$ cat config.mk
export PLATFORM = asap7
export DESIGN_NAME = tetris_input_ctrl
export DESIGN_NICKNAME = d
export VERILOG_FILES = /design/src/rtl/tetris_input_ctrl.sv
export SDC_FILE = /design/constraint.sdc
export NUM_CORES = 1
export LEC_CHECK = 0
export BUFFER_PORTS_ARGS = -buffer_cell BUFx2_ASAP7_75t_R
export CORE_MARGIN = 1
export CORE_UTILIZATION = 45
export CORNER = WC
export CTS_BUF_LIST = BUFx16f_ASAP7_75t_R
export CTS_CLUSTER_DIAMETER = 5
export DETAILED_ROUTE_END_ITERATION = 8
export HOLD_SLACK_MARGIN = 12.0
export PLACE_DENSITY = 0.67
export SLEW_MARGIN = 25
export SYNTH_ARGS = -nofsm -noshare
export SYNTH_HDL_FRONTEND = slang
export SYNTH_HIERARCHICAL = 1
export SYNTH_MINIMUM_KEEP_SIZE = 0
export SYNTH_SLANG_ARGS = --single-unit
export TNS_END_PERCENT = 20
$ cat constraint.sdc
# times in ps, capacitances in fF
create_clock -name CLK -period 1554 [get_ports CLK]
set_input_delay 155.4 -clock CLK [delete_from_list [all_inputs] [get_ports CLK]]
set_output_delay 155.4 -clock CLK [all_outputs]
set_load 2 [all_outputs]
$ cat src/rtl/tetris_input_ctrl.sv
// Button front-end for the Tetris core: per-button sync, debounce, auto-repeat
// and tick alignment, so each collected press shows up for exactly one game step.

module tetris_input_lane #(
  parameter int unsigned DEBOUNCE_CYCLES = 250000,
  parameter int unsigned REPEAT_DELAY    = 20000000,
  parameter int unsigned REPEAT_RATE     = 5000000,
  parameter bit          REPEAT_EN       = 1'b1
) (
  input  logic CLK,
  input  logic reset,
  input  logic raw,
  input  logic tick,
  output logic out,
  output logic held
);
  localparam int unsigned CW   = $clog2(DEBOUNCE_CYCLES + 1);
  localparam int unsigned TMAX = (REPEAT_DELAY > REPEAT_RATE) ? REPEAT_DELAY : REPEAT_RATE;
  localparam int unsigned TW   = $clog2(TMAX + 1);
  localparam logic [CW-1:0] DB_LAST  = CW'(DEBOUNCE_CYCLES - 1);
  localparam logic [TW-1:0] DLY_LAST = TW'(REPEAT_DELAY - 1);
  localparam logic [TW-1:0] RPT_LAST = TW'(REPEAT_RATE - 1);

  typedef enum logic [1:0] {IDLE, HOLD, DELAY, RPT} rpt_state_t;

  logic [1:0]    sync_q;
  logic [CW-1:0] db_cnt;
  logic [TW-1:0] timer;
  rpt_state_t    state;
  logic          ev;
  logic          pend;

  always_ff @(posedge CLK or posedge reset) begin
    if (reset) sync_q <= '0;
    else       sync_q <= {sync_q[0], raw};
  end

  // Level flips only after the synced input has disagreed for DEBOUNCE_CYCLES in a row.
  always_ff @(posedge CLK or posedge reset) begin
    if (reset) begin
      db_cnt <= '0;
      held   <= 1'b0;
    end else if (sync_q[1] != held) begin
      if (db_cnt == DB_LAST) begin
        held   <= ~held;
        db_cnt <= '0;
      end else begin
        db_cnt <= db_cnt + CW'(1);
      end
    end else begin
      db_cnt <= '0;
    end
  end

  // IDLE is only ever re-entered with held low, so held high in IDLE is a fresh press.
  always_ff @(posedge CLK or posedge reset) begin
    if (reset) begin
      state <= IDLE;
      timer <= '0;
      ev    <= 1'b0;
    end else begin
      ev <= 1'b0;
      if (!held) begin
        state <= IDLE;
        timer <= '0;
      end else begin
        case (state)
          IDLE: begin
            ev    <= 1'b1;
            timer <= '0;
            state <= REPEAT_EN ? DELAY : HOLD;
          end
          HOLD: state <= HOLD;
          DELAY: begin
            if (timer == DLY_LAST) begin
              ev    <= 1'b1;
              timer <= '0;
              state <= RPT;
            end else begin
              timer <= timer + TW'(1);
            end
          end
          RPT: begin
            if (timer == RPT_LAST) begin
              ev    <= 1'b1;
              timer <= '0;
            end else begin
              timer <= timer + TW'(1);
            end
          end
          default: state <= IDLE;
        endcase
      end
    end
  end

  // Events between ticks collapse into pend; a same-cycle ev bypasses it.
  always_ff @(posedge CLK or posedge reset) begin
    if (reset) begin
      pend <= 1'b0;
      out  <= 1'b0;
    end else if (tick) begin
      out  <= pend | ev;
      pend <= 1'b0;
    end else begin
      pend <= pend | ev;
    end
  end
endmodule

module tetris_input_ctrl #(
  parameter int unsigned DEBOUNCE_CYCLES = 250000,
  parameter int unsigned REPEAT_DELAY    = 20000000,
  parameter int unsigned REPEAT_RATE     = 5000000,
  parameter logic [3:0]  REPEAT_MASK     = 4'b1101
) (
  input  logic       CLK,
  input  logic       reset,
  input  logic       left_raw,
  input  logic       right_raw,
  input  logic       change_raw,
  input  logic       down_raw,
  input  logic       tick,
  output logic       left,
  output logic       right,
  output logic       change,
  output logic       down,
  output logic [3:0] held
);
  localparam int NUM_LANES = 4;

  logic [NUM_LANES-1:0] raw_vec;
  logic [NUM_LANES-1:0] out_vec;

  // Lane index follows the held bit order {left, right, change, down}.
  assign raw_vec = {left_raw, right_raw, change_raw, down_raw};
  assign {left, right, change, down} = out_vec;

  for (genvar g = 0; g < NUM_LANES; g++) begin : g_lane
    tetris_input_lane #(
      .DEBOUNCE_CYCLES (DEBOUNCE_CYCLES),
      .REPEAT_DELAY    (REPEAT_DELAY),
      .REPEAT_RATE     (REPEAT_RATE),
      .REPEAT_EN       (REPEAT_MASK[g])
    ) u_lane (
      .CLK   (CLK),
      .reset (reset),
      .raw   (raw_vec[g]),
      .tick  (tick),
      .out   (out_vec[g]),
      .held  (held[g])
    );
  end
endmodule

### Word-level counts from Yosys, hierarchy flattened

Cells that the tools add are included.

* bits in registers: 204
* bits of input ports: 7
* output and inout port bits: 8
* word-level logic and storage cells: 157

* add/sub/neg operators: 8
* equal/unequal tests: 40
* muxes and demuxes: 56
* bitwise logic cells: 8
* reductions and logical operators: 13

Operators with widths (count)
* $mux 25: 12
* $pmux 25 s3: 4
* $mux 18: 8
* $add 25x1->25 const B: 4
* $eq 25x23->1 const B: 4
* $eq 25x25->1 const B: 4
* $add 18x1->18 const B: 4
* $eq 18x18->1 const B: 4
* $ne 4x4->1 const B: 7
* $pmux 2 s3: 3
* $eq 2x2->1 const B: 8
* $mux 1: 16
* $mux 2: 8
* $reduce_and 2->1: 8
* $ne 3x3->1 const B: 5
* $pmux 1 s3: 4
* $eq 2x1->1 const B: 4
* $logic_not 2->1: 4
* $ne 1x1->1: 4
* $not 1->1: 4
* $or 1x1->1: 4
* $pmux 2 s2: 1
* $reduce_or 2->1: 1

### Longest topological paths before layout

Gate-level depths: netlist of the first run.

* depth in word-level cells: 4
* gate-level depth with buffers: 8
* gate-level depth less buffers: 6

### Modules after synthesis

The synthesis of the first run kept the hierarchy.

Modules (own cells, without submodules)
* tetris_input_lane at g_lane[0].u_lane ...: instances 3, cells an instance 253, area each 38.608 sq um, seq. area each 19.333 sq um
* tetris_input_lane at g_lane[1].u_lane: instances 1, cells an instance 232, area each 37.033 sq um, seq. area each 19.333 sq um

### Worst setup path after synthesis of the first run

Ideal clock, no wire load.

* kind: register to register
* from: register g_lane[1].u_lane.db_cnt[0]
* to: register g_lane[1].u_lane.db_cnt[17]
* library setup time: 33.6 ps
* arrival: 531.7 ps
* required time: 1520.4 ps
* setup slack: 988.7 ps
* stages on the path, launching flop included: 8
* path buffers: 1
* period minus slack after synthesis: 565.3 ps
* cells stage by stage: DFFASRHQNx1 OR4x1 BUFx6f OR4x1 OR5x1 OR4x1 XOR2x2 AND2x4

* cells in the longest elaborated chain, start to end: 3
* elaborated cells between the ends (all ways): 4
* those cells by class: add/sub: 1; eq/ne: 1; mux: 2

Ends and longest elaborated chain
* from (decl): line 27 `logic [CW-1:0] db_cnt;`
* from (signal assigned): line 48 `db_cnt <= db_cnt + CW'(1);`
* $add 18x1->18 / $eq 18x18->1 (equally long branches): line 48, 44
* $mux 18 (*): line 44 `if (db_cnt == DB_LAST) begin`
* $mux 18 (*): line 43 `end else if (sync_q[1] != held) begin`

Every way passes the cells marked *; elsewhere a longest branch is shown, timed or not.
A chain may end at the register's enable or synchronous reset.

### Worst setup path after layout of the first run

Ends and elaborated chain as after synthesis.

==> results of run 1 <==
[area by class of cell]
type                    count  area (um^2)
tie cells                 204         8.92
repair buffers             27         2.46
flip-flops and latches    204         77.3
clock inverters            28         2.92
fillers                  1679          153
clock buffers              35         11.2
well taps                 134         3.91
multi-input cells         646         68.1
inverters                  95         4.21
[Yosys cell counts (all sizes together)]
library cell / count
OR3: 57
OA21: 7
NAND3: 1
INV: 95
XNOR2: 32
TIEHI: 4
AND3: 99
AOI221: 3
AND4: 37
AOI21: 9
AND2: 71
OR5: 20
DFFASRHQN: 204
AND5: 13
OAI22: 3
NAND2: 64
NOR2: 38
AO21: 17
AO31: 6
NOR3: 9
OR2: 20
OAI21: 46
OR4: 43
OA211: 22
BUF: 42
XOR2: 29
[report_power, final]
group	leakage [nW]	internal [mW]	total [mW]	switching (mW)
clock network	288	0.127	0.197	0.0690
logic	1220	0.00229	0.0105	0.00695
registers	376	0.0698	0.0713	0.00110
[cell usage in the layout (no fill, tap or decap), types with 13 or more instances in the layout]
cell type and instances:
DFFASRHQNx1 204, TIEHIx1 204, AND3x1 96, INVx1 94
AND2x2 70, NAND2x1 64, OR3x1 57, OAI21x1 46
NOR2x1 38, AND4x1 37, BUFx16f 35, OR4x1 34
XNOR2x2 32, XOR2x2 29, OA211x2 22, BUFx2 21
AO21x1 17, OR5x1 14, OR2x2 14, AND5x1 13
[per-stage QoR]
step | power [mW] | util, % | std cells | worst slack, ps | instance area, um^2
after floorplan | 0.0809 | - | 1191 | 989 | 162
after global placement | 0.0823 | 49.4 | 1304 | 968 | 164
after detailed placement | 0.0824 | 49.4 | 1306 | 956 | 164
after CTS | 0.280 | 53.7 | 1369 | 950 | 178
after global routing | 0.287 | 53.9 | 1373 | 935 | 179
final | 0.278 | 53.9 | 1373 | 946 | 179
[per-layer routing]
metal / global-route usage (%) / wire length (um) / vias up
M2: 18.4 / 1040 / 5443
M5: 1.61 / 54 / 0
M7: 0 / 0 / -
M6: 0 / 0 / 0
M4: 1.69 / 181 / 54
M3: 13.8 / 1170 / 375
M1: - / - / 3671
[path summary, 6_finish.rpt]
| kind | startpoint | to | slack [ps] | cells after the start |
|---|---|---|---|---|
| worst max-delay path | g_lane[1].u_lane/db_cnt[0] | g_lane[1].u_lane/db_cnt[17] | 946 | 6 |
| max in group asynchronous | reset | g_lane[3].u_lane/out | 1221 | 5 |
| worst max register to register | g_lane[1].u_lane/db_cnt[0] | g_lane[1].u_lane/db_cnt[17] | 946 | 6 |
| worst min-delay path | left_raw | g_lane[3].u_lane/sync_q[0] | 58 | 1 |
| min in group asynchronous | reset | g_lane[1].u_lane/db_cnt[17] | 112 | 2 |
| worst min register to register | g_lane[3].u_lane/sync_q[0] | g_lane[3].u_lane/sync_q[1] | 69 | 1 |
[registers in the layout, indices dropped and copies added, names as in the netlist]
| name | cells |
|---|---|
| g_lane.u_lane/db_cnt | 72 |
| g_lane.u_lane/out | 4 |
| g_lane.u_lane/timer | 100 |
| g_lane.u_lane/state | 8 |
| g_lane.u_lane/ev | 4 |
| g_lane.u_lane/pend | 4 |
| g_lane.u_lane/sync_q | 8 |
| g_lane.u_lane/held | 4 |
[critical path: stages (launching register included)]
cell,delay (ps)
DFFASRHQNx1,115
OR4x1,106
OR4x1,91
OR5x1,102
OR4x1,74
XOR2x2,56
AND2x4,26
[logic make-up after synthesis]
logic type,count (synthesis),synth area share (%)
AO/OA/AOI/OAI,113,8.92
XOR/XNOR,61,6.40
buffers and inverters,137,4.77
flip-flops,204,50.6
other,4,0.114
AND/OR/NAND/NOR,472,29.2
==> flow_summary.ini, run 1 <==
[timing]
hold_violations = 0
setup_viol = 0
skew_ps = 8.76
relSlewSlack_pct = 39.2
finalSetupTns_ps = 0
slew_violations = 0
worst_hold_slack_ps = 58.4
period_share_pct = 39.1
min_period_ps = 608
grt_setup_unrepaired = false
tightest_slew_ps = 195
fmax_ghz = 1.65

[placement]
place_congestion = 0.542
port_buffers = 14
hpwl_um = 1650

[power]
cellPowerDensity_mw_per_mm2 = 1560
vdd_drop_max_v = 0.000734
p_leak_nw = 1880

[yosys]
synth_top_area_cell = DFFASRHQNx1
synthTopCellsByArea = DFFASRHQNx1 51%, AND3x1 5.5%, AND2x2 4.0%, NAND2x1 3.7%, OAI21x1 3.5%
ys_warn_count = 36
syn_area_um2 = 153
yosys_register_bits = 204
avgSynthCellArea_um2 = 0.154
ys_types = 32
yosys.area.top_type_share_pct = 50.6
syn_inst = 991
synth-seq-area-share_pct = 50.6

[detailed_routing]
wl_per_cell_um = 1.78
vias_per_cell = 6.95
routed_wl_um = 2450
first_iter_violations = 243
ant_nets = 0
drc = 0
drtPass1Iterations = 4
via_count = 9543

[layout]
nets = 1220
drive_above_1_share_pct = 23.9
area_growth_pct = 17.1
antennaDiodeCount = 0

[floorplan]
die_area_um2 = 417
io_pins = 15
die_x_um = 20.4
coreArea_um2 = 332
start_util_pct = 46.0
die_y_um = 20.4
rows = 67

[worst_hold_path]
hp-class = input pin to flip-flop

[cts]
htree_levels = 2
cts_resized = 0
postCtsSetupBuffers = 0
clock_latency_ps = 99
cts_tree = built
clock-sinks = 204
cts_buffers = 35
clockRootBuffer = BUFx16f
clockBufferDepth = 3
clkSlewWorstSetupHoldPaths_ps = 16
cts_hold_buf = 0

[run]
drv_cap = 0

[grt]
track_usage_pct = 7.22
grt_pass1_vias = 8685
grt_pass1_wl_um = 4100
grt_overflow = 0
grt_start_max_net_pins = 34

[setup_path]
start_kind = flip-flop
cp.required_ps = 1615
path_class = flip-flop to flip-flop
end_kind = flip-flop
worst-path-max-fanout = 9
worstPathArrival_ps = 668

[status]
status = completed
No activity file was read; power rests on OpenSTA's default activity.
==> run 2: changes to the inputs <==
==> constraint.sdc (replaced) <==
# times in ps, capacitances in fF
create_clock -name CLK -period 630 [get_ports CLK]
set_input_delay 63 -clock CLK [delete_from_list [all_inputs] [get_ports CLK]]
set_output_delay 63 -clock CLK [all_outputs]
set_load 2 [all_outputs]
==> flow_summary.ini, run 2 (synthesized netlist as in run 1, its figures left out) <==
[status]
status = completed

[cts]
cts_hold_buf = 9
clock-sinks = 204
clockBufferDepth = 3
htree_levels = 2
cts_tree = built
clock_latency_ps = 98
cts_buffers = 35
postCtsSetupBuffers = 0
cts_resized = 0
clkSlewWorstSetupHoldPaths_ps = 14
clockRootBuffer = BUFx16f

[grt]
m2_usage_pct = 18.0
grt_pass1_wl_um = 4070
grt_overflow = 0
grt_pass1_vias = 8706
grtUsagem3_pct = 13.8
grt_start_max_net_pins = 40
globalRoutem4Util_pct = 1.62
track_usage_pct = 7.12
busiest_layer = M2

[layout]
drive_above_1_share_pct = 24.5
regMostFlops = g_lane.u_lane/timer
nets = 1231
final_cell_count_no_fill = 1383
area_growth_pct = 17.7
top_regs = g_lane.u_lane/timer x100, g_lane.u_lane/db_cnt x72
final_cell_mix = 204 x DFFASRHQNx1, 204 x TIEHIx1, 96 x AND3x1
antennaDiodeCount = 0
largest_reg_flops = 100

[power]
p_int_mw = 0.505
clkPwrFrac_pct = 71.0
comb_power_share_pct = 3.6
switching_share_pct = 26.5
seqPwrFrac_pct = 25.4
vdd_drop_max_v = 0.00204
p_leak_nw = 1890
cellPowerDensity_mw_per_mm2 = 3830
power_switching_mw = 0.182

[worst_hold_path]
hold_path_startpoint = change_raw
hp-class = input pin to flip-flop
whs_endpoint = g_lane[1].u_lane/sync_q[0]
hold_depth = 3

[setup_path]
crit_path_frequent_cell = OR4x1
r2r-end = g_lane[1].u_lane/db_cnt[17]
crit_family = simple AND/OR/NAND/NOR gates
critical_path_buf_inv_count = 0
cp_slowest_cell = DFFASRHQNx1
end_kind = flip-flop
rr_worst_depth = 6
regToRegSetupSlack_ps = 64
cp.required_ps = 691
path_class = flip-flop to flip-flop
crit_start = g_lane[1].u_lane/db_cnt[6]
critPathMaxStageDelay_ps = 106
r2r-start = g_lane[1].u_lane/db_cnt[6]
worst-path-max-fanout = 5
worstPathArrival_ps = 627
start_kind = flip-flop
path_cells = OR4x1 > OR4x1 > OR5x1 > OR4x1 > XOR2x2 > AND2x4

[detailed_routing]
via_count = 9673
drtPass1Iterations = 5
vias_per_cell = 6.99
routed_wl_um = 2410
first_iter_violations = 198
ant_nets = 0
drc = 0
wl_per_cell_um = 1.75

[run]
drv_cap = 0

[floorplan]
coreArea_um2 = 332
rows = 67
die_area_um2 = 417
io_pins = 15
die_x_um = 20.4
die_y_um = 20.4
start_util_pct = 46.0

[timing]
min_period_ps = 566
worst_hold_slack_ps = 19.6
hold_violations = 0
slew_violations = 0
relSlewSlack_pct = 45.0
grt_setup_unrepaired = false
skew_ps = 9.86
fmax_ghz = 1.77
finalSetupTns_ps = 0
setup_viol = 0
period_share_pct = 89.9
tightest_slew_ps = 176

[placement]
hpwl_um = 1640
place_inst = 1310
place_congestion = 0.543
port_buffers = 14
[run 2: changes by cell type in the layout (fill, tap and decap cells not counted), sizes merged]
cell	change
BUF	+13
INV	-3
[run 2: worst reg2reg max path, stage delays in order (launching register included)]
cell,delay [ps]
DFFASRHQNx1,106
OR4x1,82
OR4x1,85
OR5x1,102
OR4x1,73
XOR2x2,56
AND2x4,26
[run 2: how the worst max path moves through the flow]
stage,to,depth (start not counted)
after floorplan,g_lane[1].u_lane/db_cnt[17],7
after global placement,g_lane[1].u_lane/db_cnt[17],6
after detailed placement,g_lane[1].u_lane/db_cnt[17],6
after CTS,g_lane[1].u_lane/db_cnt[17],6
after global routing,g_lane[1].u_lane/db_cnt[17],6
final,g_lane[1].u_lane/db_cnt[17],6
[run 2: power groups by stage]
stage | clock network, mW | logic (mW) | registers [mW]
3_5_place_dp | 0 | 0.0234 | 0.178
5_1_grt | 0.506 | 0.0267 | 0.175
2_1_floorplan | 0 | 0.0193 | 0.178
6_report | 0.489 | 0.0246 | 0.175
4_1_cts | 0.495 | 0.0242 | 0.175
3_3_place_gp | 0 | 0.0229 | 0.178
[run 2: layer usage]
metal,routed length (um),vias to the layer above
M4,157,50
M2,1020,5581
M7,0,-
M1,-,3692
M3,1180,350
M5,56,0
M6,0,0
[run 2: area by class of cell]
type / instances / area (um^2)
tap: 134 / 3.91
multi-input combinational: 646 / 68.1
fill: 1664 / 152
sequential: 204 / 77.3
clock buffer: 37 / 11.9
tie: 204 / 8.92
clock inverter: 25 / 2.38
timing repair buffer: 38 / 3.16
inverter: 95 / 4.23
[run 2: metrics by stage]
step / power [mW] / area, um^2 / setup slack (ps) / utilization [%]
final: 0.689 / 180 / 63.6 / 54.2
after CTS: 0.694 / 180 / 66.1 / 54.1
after global placement: 0.201 / 164 / 75.8 / 49.5
after global routing: 0.708 / 180 / 51.2 / 54.2
after floorplan: 0.197 / 162 / 64.7 / -
after detailed placement: 0.202 / 165 / 73.8 / 49.6
==> run 3: changes to the inputs <==
--- a/config.mk
+++ b/config.mk
@@ -7,13 +7,13 @@
 export LEC_CHECK = 0
 export BUFFER_PORTS_ARGS = -buffer_cell BUFx2_ASAP7_75t_R
 export CORE_MARGIN = 1
-export CORE_UTILIZATION = 45
+export CORE_UTILIZATION = 50
 export CORNER = WC
 export CTS_BUF_LIST = BUFx16f_ASAP7_75t_R
 export CTS_CLUSTER_DIAMETER = 5
 export DETAILED_ROUTE_END_ITERATION = 8
 export HOLD_SLACK_MARGIN = 12.0
-export PLACE_DENSITY = 0.67
+export PLACE_DENSITY = 0.72
 export SLEW_MARGIN = 25
 export SYNTH_ARGS = -nofsm -noshare
 export SYNTH_HDL_FRONTEND = slang
==> flow_summary.ini, run 3 (synthesized netlist as in run 1, its figures left out) <==
[layout]
register_area_um2 = 77.3
multiInputGateArea_um2 = 68.1
area_growth_pct = 16.2
regMostFlops = g_lane.u_lane/timer
fillerInstances = 1480
nets = 1235
largest_reg_flops = 100
antennaDiodeCount = 0
top_regs = g_lane.u_lane/timer x100, g_lane.u_lane/db_cnt x72
drive_above_1_share_pct = 24.5
final_cell_count_no_fill = 1378
final_cell_mix = 204 x DFFASRHQNx1, 204 x TIEHIx1, 96 x AND3x1
fin_util_pct = 58.9
finalInstanceArea_um2 = 178

[worst_hold_path]
hp-class = input pin to asynchronous set/reset pin

[detailed_routing]
ant_nets = 0
wl_per_cell_um = 1.74
vias_per_cell = 7.03
drtPass1Iterations = 4
first_iter_violations = 319
routed_wl_um = 2400
drc = 0
via_count = 9686

[power]
total_power_mw = 0.603
vdd_drop_max_v = 0.00185
p_leak_nw = 1850
cellPowerDensity_mw_per_mm2 = 3390

[timing]
skew_ps = 12.5
timing.final.ws_setup_ps = 63.9
finalSetupTns_ps = 0
period_share_pct = 89.9
tightest_slew_ps = 209
worst_hold_slack_ps = 18.2
setup_viol = 0
min_period_ps = 566
slew_violations = 0
fmax_ghz = 1.77
hold_violations = 0
grt_setup_unrepaired = false
relSlewSlack_pct = 34.8

[setup_path]
end_kind = flip-flop
path_class = flip-flop to flip-flop
start_kind = flip-flop
crit_path_frequent_cell = OR4x1
critical_path_buf_inv_count = 0
worst-path-max-fanout = 5
worstPathArrival_ps = 638
path_cells = OR4x1 > OR4x1 > OR5x1 > OR4x1 > XOR2x2 > AND2x4
cp.required_ps = 702
cp_slowest_cell = DFFASRHQNx1
critPathMaxStageDelay_ps = 111
crit_family = simple AND/OR/NAND/NOR gates

[cts]
cts_hold_buf = 14
postCtsSetupBuffers = 0
clkSlewWorstSetupHoldPaths_ps = 15
clock-sinks = 204
clockBufferDepth = 3
clockRootBuffer = BUFx16f
cts_tree = built
htree_levels = 1
clock_latency_ps = 106
cts_buffers = 29
cts_resized = 0

[floorplan]
die_x_um = 19.5
coreArea_um2 = 301
rows = 64
die_y_um = 19.5
die_area_um2 = 380
io_pins = 15
start_util_pct = 50.7

[placement]
place_inst = 1307
place_ws_ps = 72.2
hpwl_um = 1650
place_congestion = 0.543
dpl_cell_area_um2 = 165
port_buffers = 14

[grt]
grt_start_max_net_pins = 37
grt_overflow = 0
grt_pass1_wl_um = 4020
track_usage_pct = 7.58
grt_pass1_vias = 8772

[status]
status = completed

[run]
drv_cap = 0
==> run 3: cell count changes in the layout (fill, tap and decap cells not counted), sizes merged <==
cell,before,now
BUF,75,77
CKINVDC,2,1
==> run 3: where the power goes <==
part	internal [mW]	total (mW)	switching (mW)
sequential	0.172	0.175	0.00271
combinational	0.00658	0.0252	0.0173
clock	0.257	0.402	0.146
total	0.435	0.603	0.166
==> run 3: worst paths after layout <==
check                                                 from  depth (start not counted)                          end  slack, ps
worst max-delay path            g_lane[1].u_lane/db_cnt[5]                          6  g_lane[1].u_lane/db_cnt[17]         64
max in group asynchronous                            reset                          4  g_lane[0].u_lane/db_cnt[15]        415
worst max register to register  g_lane[1].u_lane/db_cnt[5]                          6  g_lane[1].u_lane/db_cnt[17]         64
worst min register to register  g_lane[1].u_lane/sync_q[0]                          1   g_lane[1].u_lane/sync_q[1]         68
min in group CLK                                      tick                          3        g_lane[1].u_lane/pend         30
worst min-delay path                                 reset                          3   g_lane[2].u_lane/sync_q[0]         18
==> run 3: worst reg2reg max path, stage by stage (launching register included) <==
cell,delay (ps)
DFFASRHQNx1,111
OR4x1,81
OR4x1,85
OR5x1,101
OR4x1,72
XOR2x2,55
AND2x4,26
==> run 3: cell type report <==
type	count	area share [%]
tap	128	2.10
tie	204	5.02
multi-input combinational	646	38.3
timing repair buffer	48	2.27
inverter	95	2.38
clock buffer	29	5.24
sequential	204	43.5
clock inverter	24	1.11
==> run 3: routing by layer <==
layer	share of wire [%]	vias to the layer above	track usage, %	wire length, um
M5	2.2	0	1.42	54
M7	0	-	0	0
M2	41	5565	19.0	989
M6	0	0	0	0
M3	50	368	15.2	1200
M4	6.5	56	1.51	155
M1	-	3697	-	-
